<file path="src/rtl/alu_seq_ctrl.sv">
// -----------------------------------------------------------------------------
// alu_seq_ctrl
//   Sequencer that drives an external combinational 5-bit ALU (add/subtract
//   only) to execute ADD, SUB, CMP and MUL commands. MUL runs as repeated
//   addition, one ALU pass per cycle. One command is in flight at a time;
//   the result is held in registered response outputs until it is consumed.
//
// Parameters
//   MUL_EN    1: opcode 11 multiplies; 0: opcode 11 executes as ADD.
//
// Ports
//   clk, rst                   clock (rising edge), async active-high reset
//   cmd_valid/cmd_ready        command handshake (ready only when idle)
//   cmd_op, cmd_a, cmd_b       opcode (00 ADD, 01 SUB, 10 CMP, 11 MUL), operands
//   alu_a, alu_b, alu_op       drive to the external ALU (op 0 add, 1 subtract)
//   alu_r, alu_cf/sf/zf        combinational ALU result and flags
//   rsp_valid/rsp_ready        response handshake
//   rsp_r, rsp_cf/sf/zf        registered result and flags
//   busy                       high whenever the sequencer is not idle
// -----------------------------------------------------------------------------
module alu_seq_ctrl #(
  parameter bit MUL_EN = 1'b1
) (
  input  logic       clk,
  input  logic       rst,
  input  logic       cmd_valid,
  output logic       cmd_ready,
  input  logic [1:0] cmd_op,
  input  logic [4:0] cmd_a,
  input  logic [4:0] cmd_b,
  output logic [4:0] alu_a,
  output logic [4:0] alu_b,
  output logic       alu_op,
  input  logic [4:0] alu_r,
  input  logic       alu_cf,
  input  logic       alu_sf,
  input  logic       alu_zf,
  output logic       rsp_valid,
  input  logic       rsp_ready,
  output logic [4:0] rsp_r,
  output logic       rsp_cf,
  output logic       rsp_sf,
  output logic       rsp_zf,
  output logic       busy
);

  localparam logic [1:0] OP_ADD = 2'b00;
  localparam logic [1:0] OP_SUB = 2'b01;
  localparam logic [1:0] OP_CMP = 2'b10;
  localparam logic [1:0] OP_MUL = 2'b11;

  typedef enum logic [1:0] {
    S_IDLE = 2'd0,
    S_EXEC = 2'd1,
    S_MUL  = 2'd2,
    S_DONE = 2'd3
  } state_t;

  state_t     state_reg, state_next;

  logic [1:0] op_reg;
  logic [4:0] a_reg;
  logic [4:0] b_reg;
  logic [4:0] acc_reg;
  logic [4:0] count_reg;
  logic       ovf_reg;
  logic [4:0] rsp_r_reg;
  logic       rsp_cf_reg;
  logic       rsp_sf_reg;
  logic       rsp_zf_reg;

  logic       handshake;
  logic       cmd_is_mul;
  logic       mul_skip;
  logic [4:0] mul_sum;
  logic       mul_ovf;

  // cmd_ready is gated by rst so nothing can be accepted while reset is held.
  assign cmd_ready  = (state_reg == S_IDLE) && !rst;
  assign handshake  = cmd_valid && cmd_ready;
  assign cmd_is_mul = MUL_EN && (cmd_op == OP_MUL);
  assign busy       = (state_reg != S_IDLE);
  assign rsp_valid  = (state_reg == S_DONE);

  assign rsp_r  = rsp_r_reg;
  assign rsp_cf = rsp_cf_reg;
  assign rsp_sf = rsp_sf_reg;
  assign rsp_zf = rsp_zf_reg;

  // A zero count on the MUL cycle means B was 0: no accumulation happens and
  // the (cleared) accumulator is returned as-is.
  assign mul_skip = (count_reg == 5'd0);
  assign mul_sum  = mul_skip ? acc_reg : alu_r;
  assign mul_ovf  = mul_skip ? ovf_reg : (ovf_reg | alu_cf);

  // State register
  always_ff @(posedge clk or posedge rst) begin
    if (rst) begin
      state_reg <= S_IDLE;
    end else begin
      state_reg <= state_next;
    end
  end

  // Next state and ALU drive
  always_comb begin
    state_next = state_reg;
    alu_a      = 5'd0;
    alu_b      = 5'd0;
    alu_op     = 1'b0;
    case (state_reg)
      S_IDLE: begin
        if (handshake) begin
          state_next = cmd_is_mul ? S_MUL : S_EXEC;
        end
      end
      S_EXEC: begin
        alu_a      = a_reg;
        alu_b      = b_reg;
        // Opcode 11 only reaches EXEC when multiplication is disabled; it adds.
        alu_op     = (op_reg == OP_SUB) || (op_reg == OP_CMP);
        state_next = S_DONE;
      end
      S_MUL: begin
        alu_a  = acc_reg;
        alu_b  = a_reg;
        alu_op = 1'b0;
        // Finish on the pass that takes count to zero, or immediately if B=0.
        if (count_reg <= 5'd1) begin
          state_next = S_DONE;
        end
      end
      S_DONE: begin
        if (rsp_ready) begin
          state_next = S_IDLE;
        end
      end
      default: state_next = S_IDLE;
    endcase
  end

  // Command latch, multiply datapath and response registers
  always_ff @(posedge clk or posedge rst) begin
    if (rst) begin
      op_reg     <= OP_ADD;
      a_reg      <= 5'd0;
      b_reg      <= 5'd0;
      acc_reg    <= 5'd0;
      count_reg  <= 5'd0;
      ovf_reg    <= 1'b0;
      rsp_r_reg  <= 5'd0;
      rsp_cf_reg <= 1'b0;
      rsp_sf_reg <= 1'b0;
      rsp_zf_reg <= 1'b0;
    end else begin
      case (state_reg)
        S_IDLE: begin
          if (handshake) begin
            op_reg    <= cmd_op;
            a_reg     <= cmd_a;
            b_reg     <= cmd_b;
            acc_reg   <= 5'd0;
            count_reg <= cmd_b;
            ovf_reg   <= 1'b0;
          end
        end
        S_EXEC: begin
          // CMP reports A unchanged but keeps the A-B flags.
          rsp_r_reg  <= (op_reg == OP_CMP) ? a_reg : alu_r;
          rsp_cf_reg <= alu_cf;
          rsp_sf_reg <= alu_sf;
          rsp_zf_reg <= alu_zf;
        end
        S_MUL: begin
          if (!mul_skip) begin
            acc_reg   <= alu_r;
            count_reg <= count_reg - 5'd1;
            ovf_reg   <= ovf_reg | alu_cf;
          end
          if (count_reg <= 5'd1) begin
            rsp_r_reg  <= mul_sum;
            rsp_cf_reg <= mul_ovf;
            rsp_sf_reg <= mul_sum[4];
            rsp_zf_reg <= (mul_sum == 5'd0);
          end
        end
        default: begin
        end
      endcase
    end
  end

endmodule

</file>
<file path="config.mk">
export PLATFORM = ihp-sg13g2
export DESIGN_NAME = alu_seq_ctrl
export DESIGN_NICKNAME = d
export VERILOG_FILES = /design/src/rtl/alu_seq_ctrl.sv
export SDC_FILE = /design/constraint.sdc
export NUM_CORES = 1
export LEC_CHECK = 0
export BUFFER_PORTS_ARGS = -buffer_cell sg13g2_buf_2
export CAP_MARGIN = 20
export CELL_PAD_IN_SITES_DETAIL_PLACEMENT = 0
export CELL_PAD_IN_SITES_GLOBAL_PLACEMENT = 1
export CORE_UTILIZATION = 43
export DETAILED_ROUTE_END_ITERATION = 16
export GPL_TIMING_DRIVEN = 0
export PLACE_DENSITY = 0.85
export SETUP_SLACK_MARGIN = 0.02
export SYNTH_ARGS = -nofsm -noshare
export SYNTH_HDL_FRONTEND = slang
export SYNTH_SLANG_ARGS = --single-unit
</file>
<file path="constraint.sdc">
create_clock -name clk -period 1.4 [get_ports clk]
set_input_delay 0.14 -clock clk [delete_from_list [all_inputs] [get_ports clk]]
set_output_delay 0.14 -clock clk [all_outputs]
set_load 0.01 [all_outputs]
</file>
==> results.yml, run 1 <==
drt:
  route.detailed.drc: 0
  via_per_inst: 5.97
  detail_route.first_pass.iterations: 4
  finalWirelength_mm: 7.36
  drtIter0Drc: 128
  vias: 1643
  ant_nets: 0
  wl_per_cell_um: 26.8
cts:
  cts_tree: "done"
  clk_latency_ps: 220
  ctsHoldBuffers: 0
  cts_max_level: 3
  cts_inserted_buffers: 9
  clkSlewWorstSetupHoldPaths_ps: 40
  cts_sinks: 33
  cts_buffer_depth: 2
  root_buffer: "buf_4"
sta:
  finalCritPeriodShare_pct: 92.5
  relSlewSlack_pct: 90.3
  drv_fanout: 0
  max_slew.worst_pin.slew_ps: 243
  rsz0062_at_grt: "false"
  finalSetupViolCount: 0
  hold_viol: 0
  period_minus_slack_ps: 1300
  drv_slew: 0
  clock_skew_ps: 6.60
  fmax_ghz: 0.772
synth:
  yosysSeqAreaShare_pct: 49.8
  synth_cells: 194
  avgSynthCellArea_um2: 16.7
  yosys.cell_types.count: 28
  synth_nets: 218
  netlist_area_um2: 3250
  ys_ff_latch: 33
  synth_warnings: 1
cells_and_area:
  syn2layout_area_growth_pct: 24.8
  final_common_cell: "buf_2"
  drive_above_1_share_pct: 28.4
  n_fill_cell: 409
  final_cell_mix: "49 x buf_2, 32 x dfrbpq_1, 27 x inv_1"
  antenna_cells: 0
  final_cell_area_um2: 4050
  nets: 294
power:
  powerDensity_nw_per_um2: 1080
  totalPowerFinal_mw: 4.38
  vdd_drop_max_v: 0.00521
  p_leak_nw: 219
setup_path:
  critPathMaxStageDelay_ps: 230
  crit_top_cell: "a21oi_1"
  cp_slowest_cell: "dfrbpq_1"
  crit_chain: "nor3_2 -> and2_1 -> buf_4 -> buf_1 -> a21oi_1 -> a21oi_1 -> mux2_1"
  path_max_fanout: 8
  worstReg2RegStart: "count_reg[2]"
  reg2regPathDepth: 7
  worstSetupStartpointType: "flop"
  arrival_ps: 1400
  reg2reg_slack_ps: 100
  timing_worst_setup_path_type: "reg -> reg"
  timing.rr.end: "rsp_r[1]"
  crit_path_end_kind: "flop"
  cp.required_ps: 1500
global_routing:
  antenna_found_initial: 0
  grt_pass1_wl_mm: 11.2
  grt_pass1_vias: 1710
  grtUsageTotal_pct: 6.96
  overflow: 0
  grt_start_max_net_pins: 9
floorplanning:
  dieHeight_um: 122
  taps: 0
  initial_utilization_pct: 45.2
  coreArea_um2: 7190
  num_rows: 22
  die_w_um: 122
  die_area_um2: 14900
  ios: 46
worst_hold_path:
  hold_depth: 2
  hold_start: "rsp_ready"
  min_to: "state_reg[0]"
  min_path_type: "in -> reg"
placed_design:
  hpwl_mm: 5.63
  gp_congestion: 0.472
  port_buffers: 45
  dpl_cell_area_um2: 3770
outcome:
  outcome: "finished, final reports clean"
job:
  maxCapViolations: 0
==> power by group <==
| group | switching, mW | total [mW] | internal, mW |
|---|---|---|---|
| registers | 0.261 | 2.18 | 1.92 |
| logic | 0.848 | 1.71 | 0.860 |
| clock network | 0.245 | 0.495 | 0.250 |
| total | 1.35 | 4.38 | 3.03 |
==> per-stage QoR <==
step | setup WS [ps] | hold WS [ps] | cells | setup TNS [ps] | util, %
floorplan | 433 | 213 | 194 | 0 | -
global placement | 162 | 272 | 239 | 0 | 50.9
detailed placement | -137 | 280 | 255 | -764 | 52.5
CTS | 20.3 | 46.7 | 273 | 0 | 55.4
global route | 23.5 | 30.6 | 275 | 0 | 56.4
finish | 105 | 56.5 | 275 | 0 | 56.4
==> critical path: cells and delay by family, from the launching register on <==
| kind | cells | cell delay (ps) |
|---|---|---|
| multiplexers | 1 | 110 |
| flip-flops | 1 | 230 |
| AO/OA/AOI/OAI | 2 | 240 |
| buffers and inverters | 2 | 250 |
| AND/OR/NAND/NOR | 2 | 330 |
==> repair_timing <==
| item | 4_1_cts | 5_1_grt |
|---|---|---|
| resized for setup | 9 | 8 |
| setup buffers | 2 | 2 |
| endpoints found under the setup margin | 12 | 14 |
==> how the worst max path moves through the flow <==
stage                         to  slack [ps]    startpoint  cells past startpoint
floorplan               alu_a[0]         430  state_reg[1]                      6
global placement        alu_a[0]         160  state_reg[1]                      7
detailed placement      alu_b[0]        -140  state_reg[1]                      9
CTS                     alu_b[0]          20  state_reg[0]                      9
global route        count_reg[3]          20  state_reg[1]                      7
finish                  rsp_r[1]         100  count_reg[2]                      7
==> cells by family after synthesis <==
| logic type | after synthesis | synth area share (%) |
|---|---|---|
| muxes | 18 | 10.1 |
| and+or+nand+nor | 59 | 16.3 |
| xor gates and xnor gates | 3 | 1.34 |
| DFF | 33 | 49.8 |
| AOI/OAI and AO/OA | 52 | 16.3 |
| buffers and inverters | 29 | 6.21 |
==> layout make-up <==
cell class	instances	area (um^2)	area share, %
Sequential cell	33	1620	39.9
Multi-Input combinational cell	132	1440	35.4
Timing Repair Buffer	65	610	15.0
Clock buffer	9	131	3.22
Inverter	21	116	2.87
Buffer	8	103	2.55
Clock inverter	7	38.1	0.940
==> routing by layer <==
layer	wire length, um	track usage (%)	part of all wire [%]
Metal2	4050	18.1	55
Metal3	3070	10.6	42
Metal5	0	0	0
Metal4	248	0.0322	3.4
==> Yosys cell counts <==
library cell / n / share of area [%]
nor4_2: 1 / 0.67
a21o_1: 1 / 0.39
xor2_1: 2 / 0.89
nand2b_1: 2 / 0.56
a221oi_1: 3 / 1.3
buf_4: 3 / 1.3
and2_1: 5 / 1.4
nor3_1: 4 / 1.1
buf_2: 4 / 1.1
nor2b_1: 1 / 0.28
buf_1: 1 / 0.22
nor3_2: 2 / 1.0
nand2b_2: 1 / 0.45
or4_1: 2 / 0.89
nand3_1: 6 / 1.7
dfrbpq_1: 33 / 50
a22oi_1: 18 / 6.0
a21oi_1: 11 / 3.1
nor2_1: 15 / 3.4
or2_2: 1 / 0.34
a21oi_2: 1 / 0.45
nand2_2: 2 / 0.67
nand2_1: 16 / 3.6
xnor2_1: 1 / 0.45
or2_1: 1 / 0.28
mux2_1: 18 / 10
o21ai_1: 18 / 5.0
inv_1: 21 / 3.5
Power figures use the tool's default switching activity.
==> run 2: changes to the inputs <==
CAP_MARGIN = default   (was 20)
MAX_ROUTING_LAYER = Metal4   (was default)
==> run 2 against run 1 <==
Critical path type unchanged. Clock power barely moved. Hold slack got worse by 1.6 ps. Power barely moved. Core utilization did not move. Critical path depth did not move. Clock skew fell by 0.86 ps. Wire length barely moved. Cell count did not move. Critical endpoint unchanged.
==> results.yml, run 2 (same netlist as run 1, synthesis figures left out) <==
outcome:
  outcome: "finished, final reports clean"
cts:
  root_buffer: "buf_4"
  cts_max_level: 3
  cts_inserted_buffers: 9
  clk_latency_ps: 220
  cts_buffer_depth: 2
  clkSlewWorstSetupHoldPaths_ps: 40
  ctsHoldBuffers: 0
  cts_sinks: 33
  cts_tree: "done"
global_routing:
  grtUsageTotal_pct: 9.68
  grt_pass1_wl_mm: 11.2
  grt_pass1_vias: 1711
  antenna_found_initial: 0
  busiest_layer: "Metal2"
  grt_start_max_net_pins: 9
  metal2_usage_pct: 18.2
  grt_use_metal4_pct: 0.0322
  gr-usage-metal3_pct: 10.6
  overflow: 0
placed_design:
  hpwl_mm: 5.63
  gp_congestion: 0.582
  port_buffers: 45
  dpl_cell_area_um2: 3770
  place_ws_ps: -137
cells_and_area:
  final_cell_mix: "49 x buf_2, 32 x dfrbpq_1, 27 x inv_1"
  antenna_cells: 0
  regArea_um2: 1620
  drive_above_1_share_pct: 28.4
  final_common_cell: "buf_2"
  n_fill_cell: 409
  final_cell_area_um2: 4050
  multi_input_area_um2: 1440
  syn2layout_area_growth_pct: 24.8
  nets: 294
worst_hold_path:
  hold_start: "rsp_ready"
  min_to: "state_reg[0]"
  hold_depth: 2
  min_path_type: "in -> reg"
sta:
  clock_skew_ps: 5.73
  holdWs_ps: 55.0
  finalCritPeriodShare_pct: 92.2
  finalSetupViolCount: 0
  drv_fanout: 0
  setup_ws_ps: 109
  relSlewSlack_pct: 90.3
  rsz0062_at_grt: "false"
  fmax_ghz: 0.775
  hold_viol: 0
  max_slew.worst_pin.slew_ps: 244
  period_minus_slack_ps: 1290
  drv_slew: 0
drt:
  dr_wl_metal4_um: 188
  finalWirelength_mm: 7.36
  drtIter0Drc: 96
  detail_route.first_pass.iterations: 4
  wl_per_cell_um: 26.8
  via_per_inst: 5.97
  route.detailed.drc: 0
  vias: 1642
  ant_nets: 0
  drt-metal2-wl_mm: 4.09
  wl_metal3_mm: 3.08
floorplanning:
  dieHeight_um: 122
  die_w_um: 122
  num_rows: 22
  die_area_um2: 14900
  ios: 46
  taps: 0
  initial_utilization_pct: 45.2
  coreArea_um2: 7190
setup_path:
  worstReg2RegStart: "count_reg[2]"
  worstSetupStartpointType: "flop"
  timing_worst_setup_path_type: "reg -> reg"
  crit_path_end_kind: "flop"
  reg2regPathDepth: 7
  timing.rr.end: "rsp_r[1]"
  arrival_ps: 1400
  reg2reg_slack_ps: 110
  cp.required_ps: 1510
  path_max_fanout: 8
power:
  p_leak_nw: 219
  powerDensity_nw_per_um2: 1080
  vdd_drop_max_v: 0.00518
  totalPowerFinal_mw: 4.38
job:
  maxCapViolations: 0
==> run 2: cell counts in the layout (fill, tap and decap cells not counted) <==
No cell type changed its count.
==> run 2: what timing repair did <==
action	in CTS	in global routing
setup endpoints to repair	12	14
gates resized for setup	9	8
setup buffers	2	2
cloned	0	0
==> run 2: final cells by class <==
class	count	share of cell area, %
plain buffers	8	2.55
clock buffers	9	3.22
clock inverters	7	0.940
inverters	21	2.87
multi-input cells	132	35.4
flip-flops and latches	33	39.9
repair buffers	65	15.0
==> run 2: worst max path at each step <==
stage / start / to / slack [ps] / cells after the start
final: count_reg[2] / rsp_r[1] / 110 / 7
after detailed placement: state_reg[1] / alu_b[0] / -140 / 9
after floorplan: state_reg[1] / alu_a[0] / 430 / 6
after global routing: count_reg[2] / rsp_r[1] / 20 / 7
after global placement: state_reg[1] / alu_a[0] / 160 / 7
after CTS: state_reg[0] / alu_b[0] / 20 / 9
==> run 2: per-stage QoR <==
step	utilization [%]	TNS, ps	instances
detailed placement	52.5	-764	255
CTS	55.4	0	273
global route	56.4	0	275
finish	56.4	0	275
global placement	50.9	0	239
floorplan	-	0	194
==> run 2: critical path, cell delays in order (launching register included) <==
cell      delay [ps]
dfrbpq_1         240
nor3_2           200
and2_1           140
buf_4             90
buf_1            160
a21oi_1          120
a21oi_1          120
mux2_1           110
==> run 2: metal layers <==
metal | vias to the layer above | share of wire (%)
Metal1 | 862 | -
Metal2 | 738 | 56
Metal3 | 42 | 42
Metal4 | 0 | 2.6
Metal5 | - | 0
==> run 2: report_power, final <==
group / internal (mW) / switching, mW
registers: 1.92 / 0.262
logic: 0.860 / 0.850
clock network: 0.250 / 0.244
total: 3.03 / 1.36
==> run 3: changes to the inputs <==
CORE_MARGIN = 20   (was default)
==> run 3 against run 2 <==
Clock-buffer cell count is the same. Core utilization grew 0.15 points. Setup slack gained 2.6 ps. First-iteration DRC count grew 27%. Clock power shrank 2%. Non-clock buffer count grew 3. Register-to-register slack is essentially flat. Critical path type unchanged. Largest cell class unchanged. Largest power group unchanged.
==> results.yml, run 3 (same netlist as run 1, synthesis figures left out) <==
placed_design:
  gp_congestion: 0.594
  place_ws_ps: -140
  port_buffers: 45
  place_inst: 254
  hpwl_mm: 5.72
  dpl_cell_area_um2: 3760
sta:
  hold_viol: 0
  fmax_ghz: 0.776
  clock_skew_ps: 5.21
  setup_ws_ps: 112
  finalSetupViolCount: 0
  max_slew.worst_pin.slew_ps: 247
  finalCritPeriodShare_pct: 92.0
  period_minus_slack_ps: 1290
  relSlewSlack_pct: 90.1
  drv_slew: 0
  drv_fanout: 0
cts:
  cts_sinks: 33
  cts_inserted_buffers: 9
  cts_buffer_depth: 2
  root_buffer: "buf_4"
  cts_tree: "done"
  ctsHoldBuffers: 0
  clk_latency_ps: 220
  clkSlewWorstSetupHoldPaths_ps: 40
  cts_max_level: 3
global_routing:
  overflow: 0
  grt_start_max_net_pins: 9
  grt_pass1_vias: 1714
  antenna_found_initial: 0
  grtUsageTotal_pct: 9.23
  grt_pass1_wl_mm: 11.5
cells_and_area:
  final_cell_area_um2: 4060
  nets: 297
  utilization_pct: 56.5
  drive_above_1_share_pct: 29.1
  stdcell_count: 278
  antenna_cells: 0
  final_cell_mix: "54 x buf_2, 32 x dfrbpq_1, 27 x inv_1"
  final_common_cell: "buf_2"
  syn2layout_area_growth_pct: 25.2
drt:
  detail_route.first_pass.iterations: 4
  finalWirelength_mm: 7.42
  ant_nets: 0
  drtIter0Drc: 122
  vias: 1638
  route.detailed.drc: 0
  wl_per_cell_um: 26.7
  via_per_inst: 5.89
floorplanning:
  ios: 46
  initial_utilization_pct: 45.2
  coreArea_um2: 7190
  num_rows: 22
  die_area_um2: 16100
  die_w_um: 127
  taps: 0
  dieHeight_um: 127
power:
  vdd_drop_max_v: 0.00668
  p_leak_nw: 219
  totalPowerFinal_mw: 4.36
  powerDensity_nw_per_um2: 1070
setup_path:
  crit_path_end_kind: "flop"
  arrival_ps: 1400
  path_max_fanout: 8
  worstSetupStartpointType: "flop"
  cp.required_ps: 1510
  timing_worst_setup_path_type: "reg -> reg"
worst_hold_path:
  min_path_type: "in -> reg"
outcome:
  outcome: "finished, final reports clean"
job:
  maxCapViolations: 0
run 3: cell count changes in the layout (fill, tap and decap cells not counted):
cell | previous run | this run
buf_1 | 16 | 15
buf_2 | 49 | 54
buf_8 | 4 | 3
nor2_1 | 14 | 15
nor2_2 | 1 | 0
run 3: where the power goes:
part / internal [mW] / switching [mW]
clock: 0.250 / 0.235
sequential: 1.92 / 0.250
combinational: 0.850 / 0.852
total: 3.02 / 1.34
run 3: worst paths after layout:
check | start | to | slack [ps] | cells after the start
setup reg to reg | count_reg[2] | acc_reg[1] | 110 | 7
hold / removal | rsp_ready | state_reg[0] | 60 | 2
hold reg to reg | rsp_r[3] | rsp_r[3] | 290 | 2
setup / recovery | count_reg[2] | acc_reg[1] | 110 | 7
max in group asynchronous | rst | b_reg[2] | 500 | 5
min in group asynchronous | rst | rsp_r[2] | 330 | 3
run 3: through the flow:
step,hold WS (ps),TNS (ps)
floorplan,213,0
global placement,272,0
detailed placement,281,-826
CTS,48.1,0
global route,43.4,-14.2
finish,56.7,0
run 3: what timing repair did:
item	4_1_cts	5_1_grt
hold endpoints to repair	0	0
setup endpoints to repair	12	21
setup buffers	3	5
resized for setup	9	8
pin swaps	0	2
run 3: per-layer routing:
metal   global-route usage (%)  routed length, um  part of all wire (%)  vias to the layer above
Metal1                       -                  -                     -                      871
Metal5                       -                  0                     0                        -
Metal2                    17.4               4060                    55                      722
Metal3                    10.0               3100                    42                       45
Metal4                       0                253                   3.4                        0
run 3: area by class of cell:
| class | instances | area (um^2) |
|---|---|---|
| fill | 407 | 3120 |
| inverter | 21 | 116 |
| sequential | 33 | 1620 |
| timing repair buffer | 68 | 624 |
| clock inverter | 7 | 38.1 |
| buffer | 8 | 103 |
| multi-input combinational | 132 | 1430 |
| clock buffer | 9 | 131 |
run 3: worst max-delay path, cell delays in order, from the launching register on:
cell and delay [ps]:
dfrbpq_1 230, nor3_2 190, and2_1 140, buf_4 90
buf_1 170, nor2_1 160, a22oi_1 130, o21ai_1 70
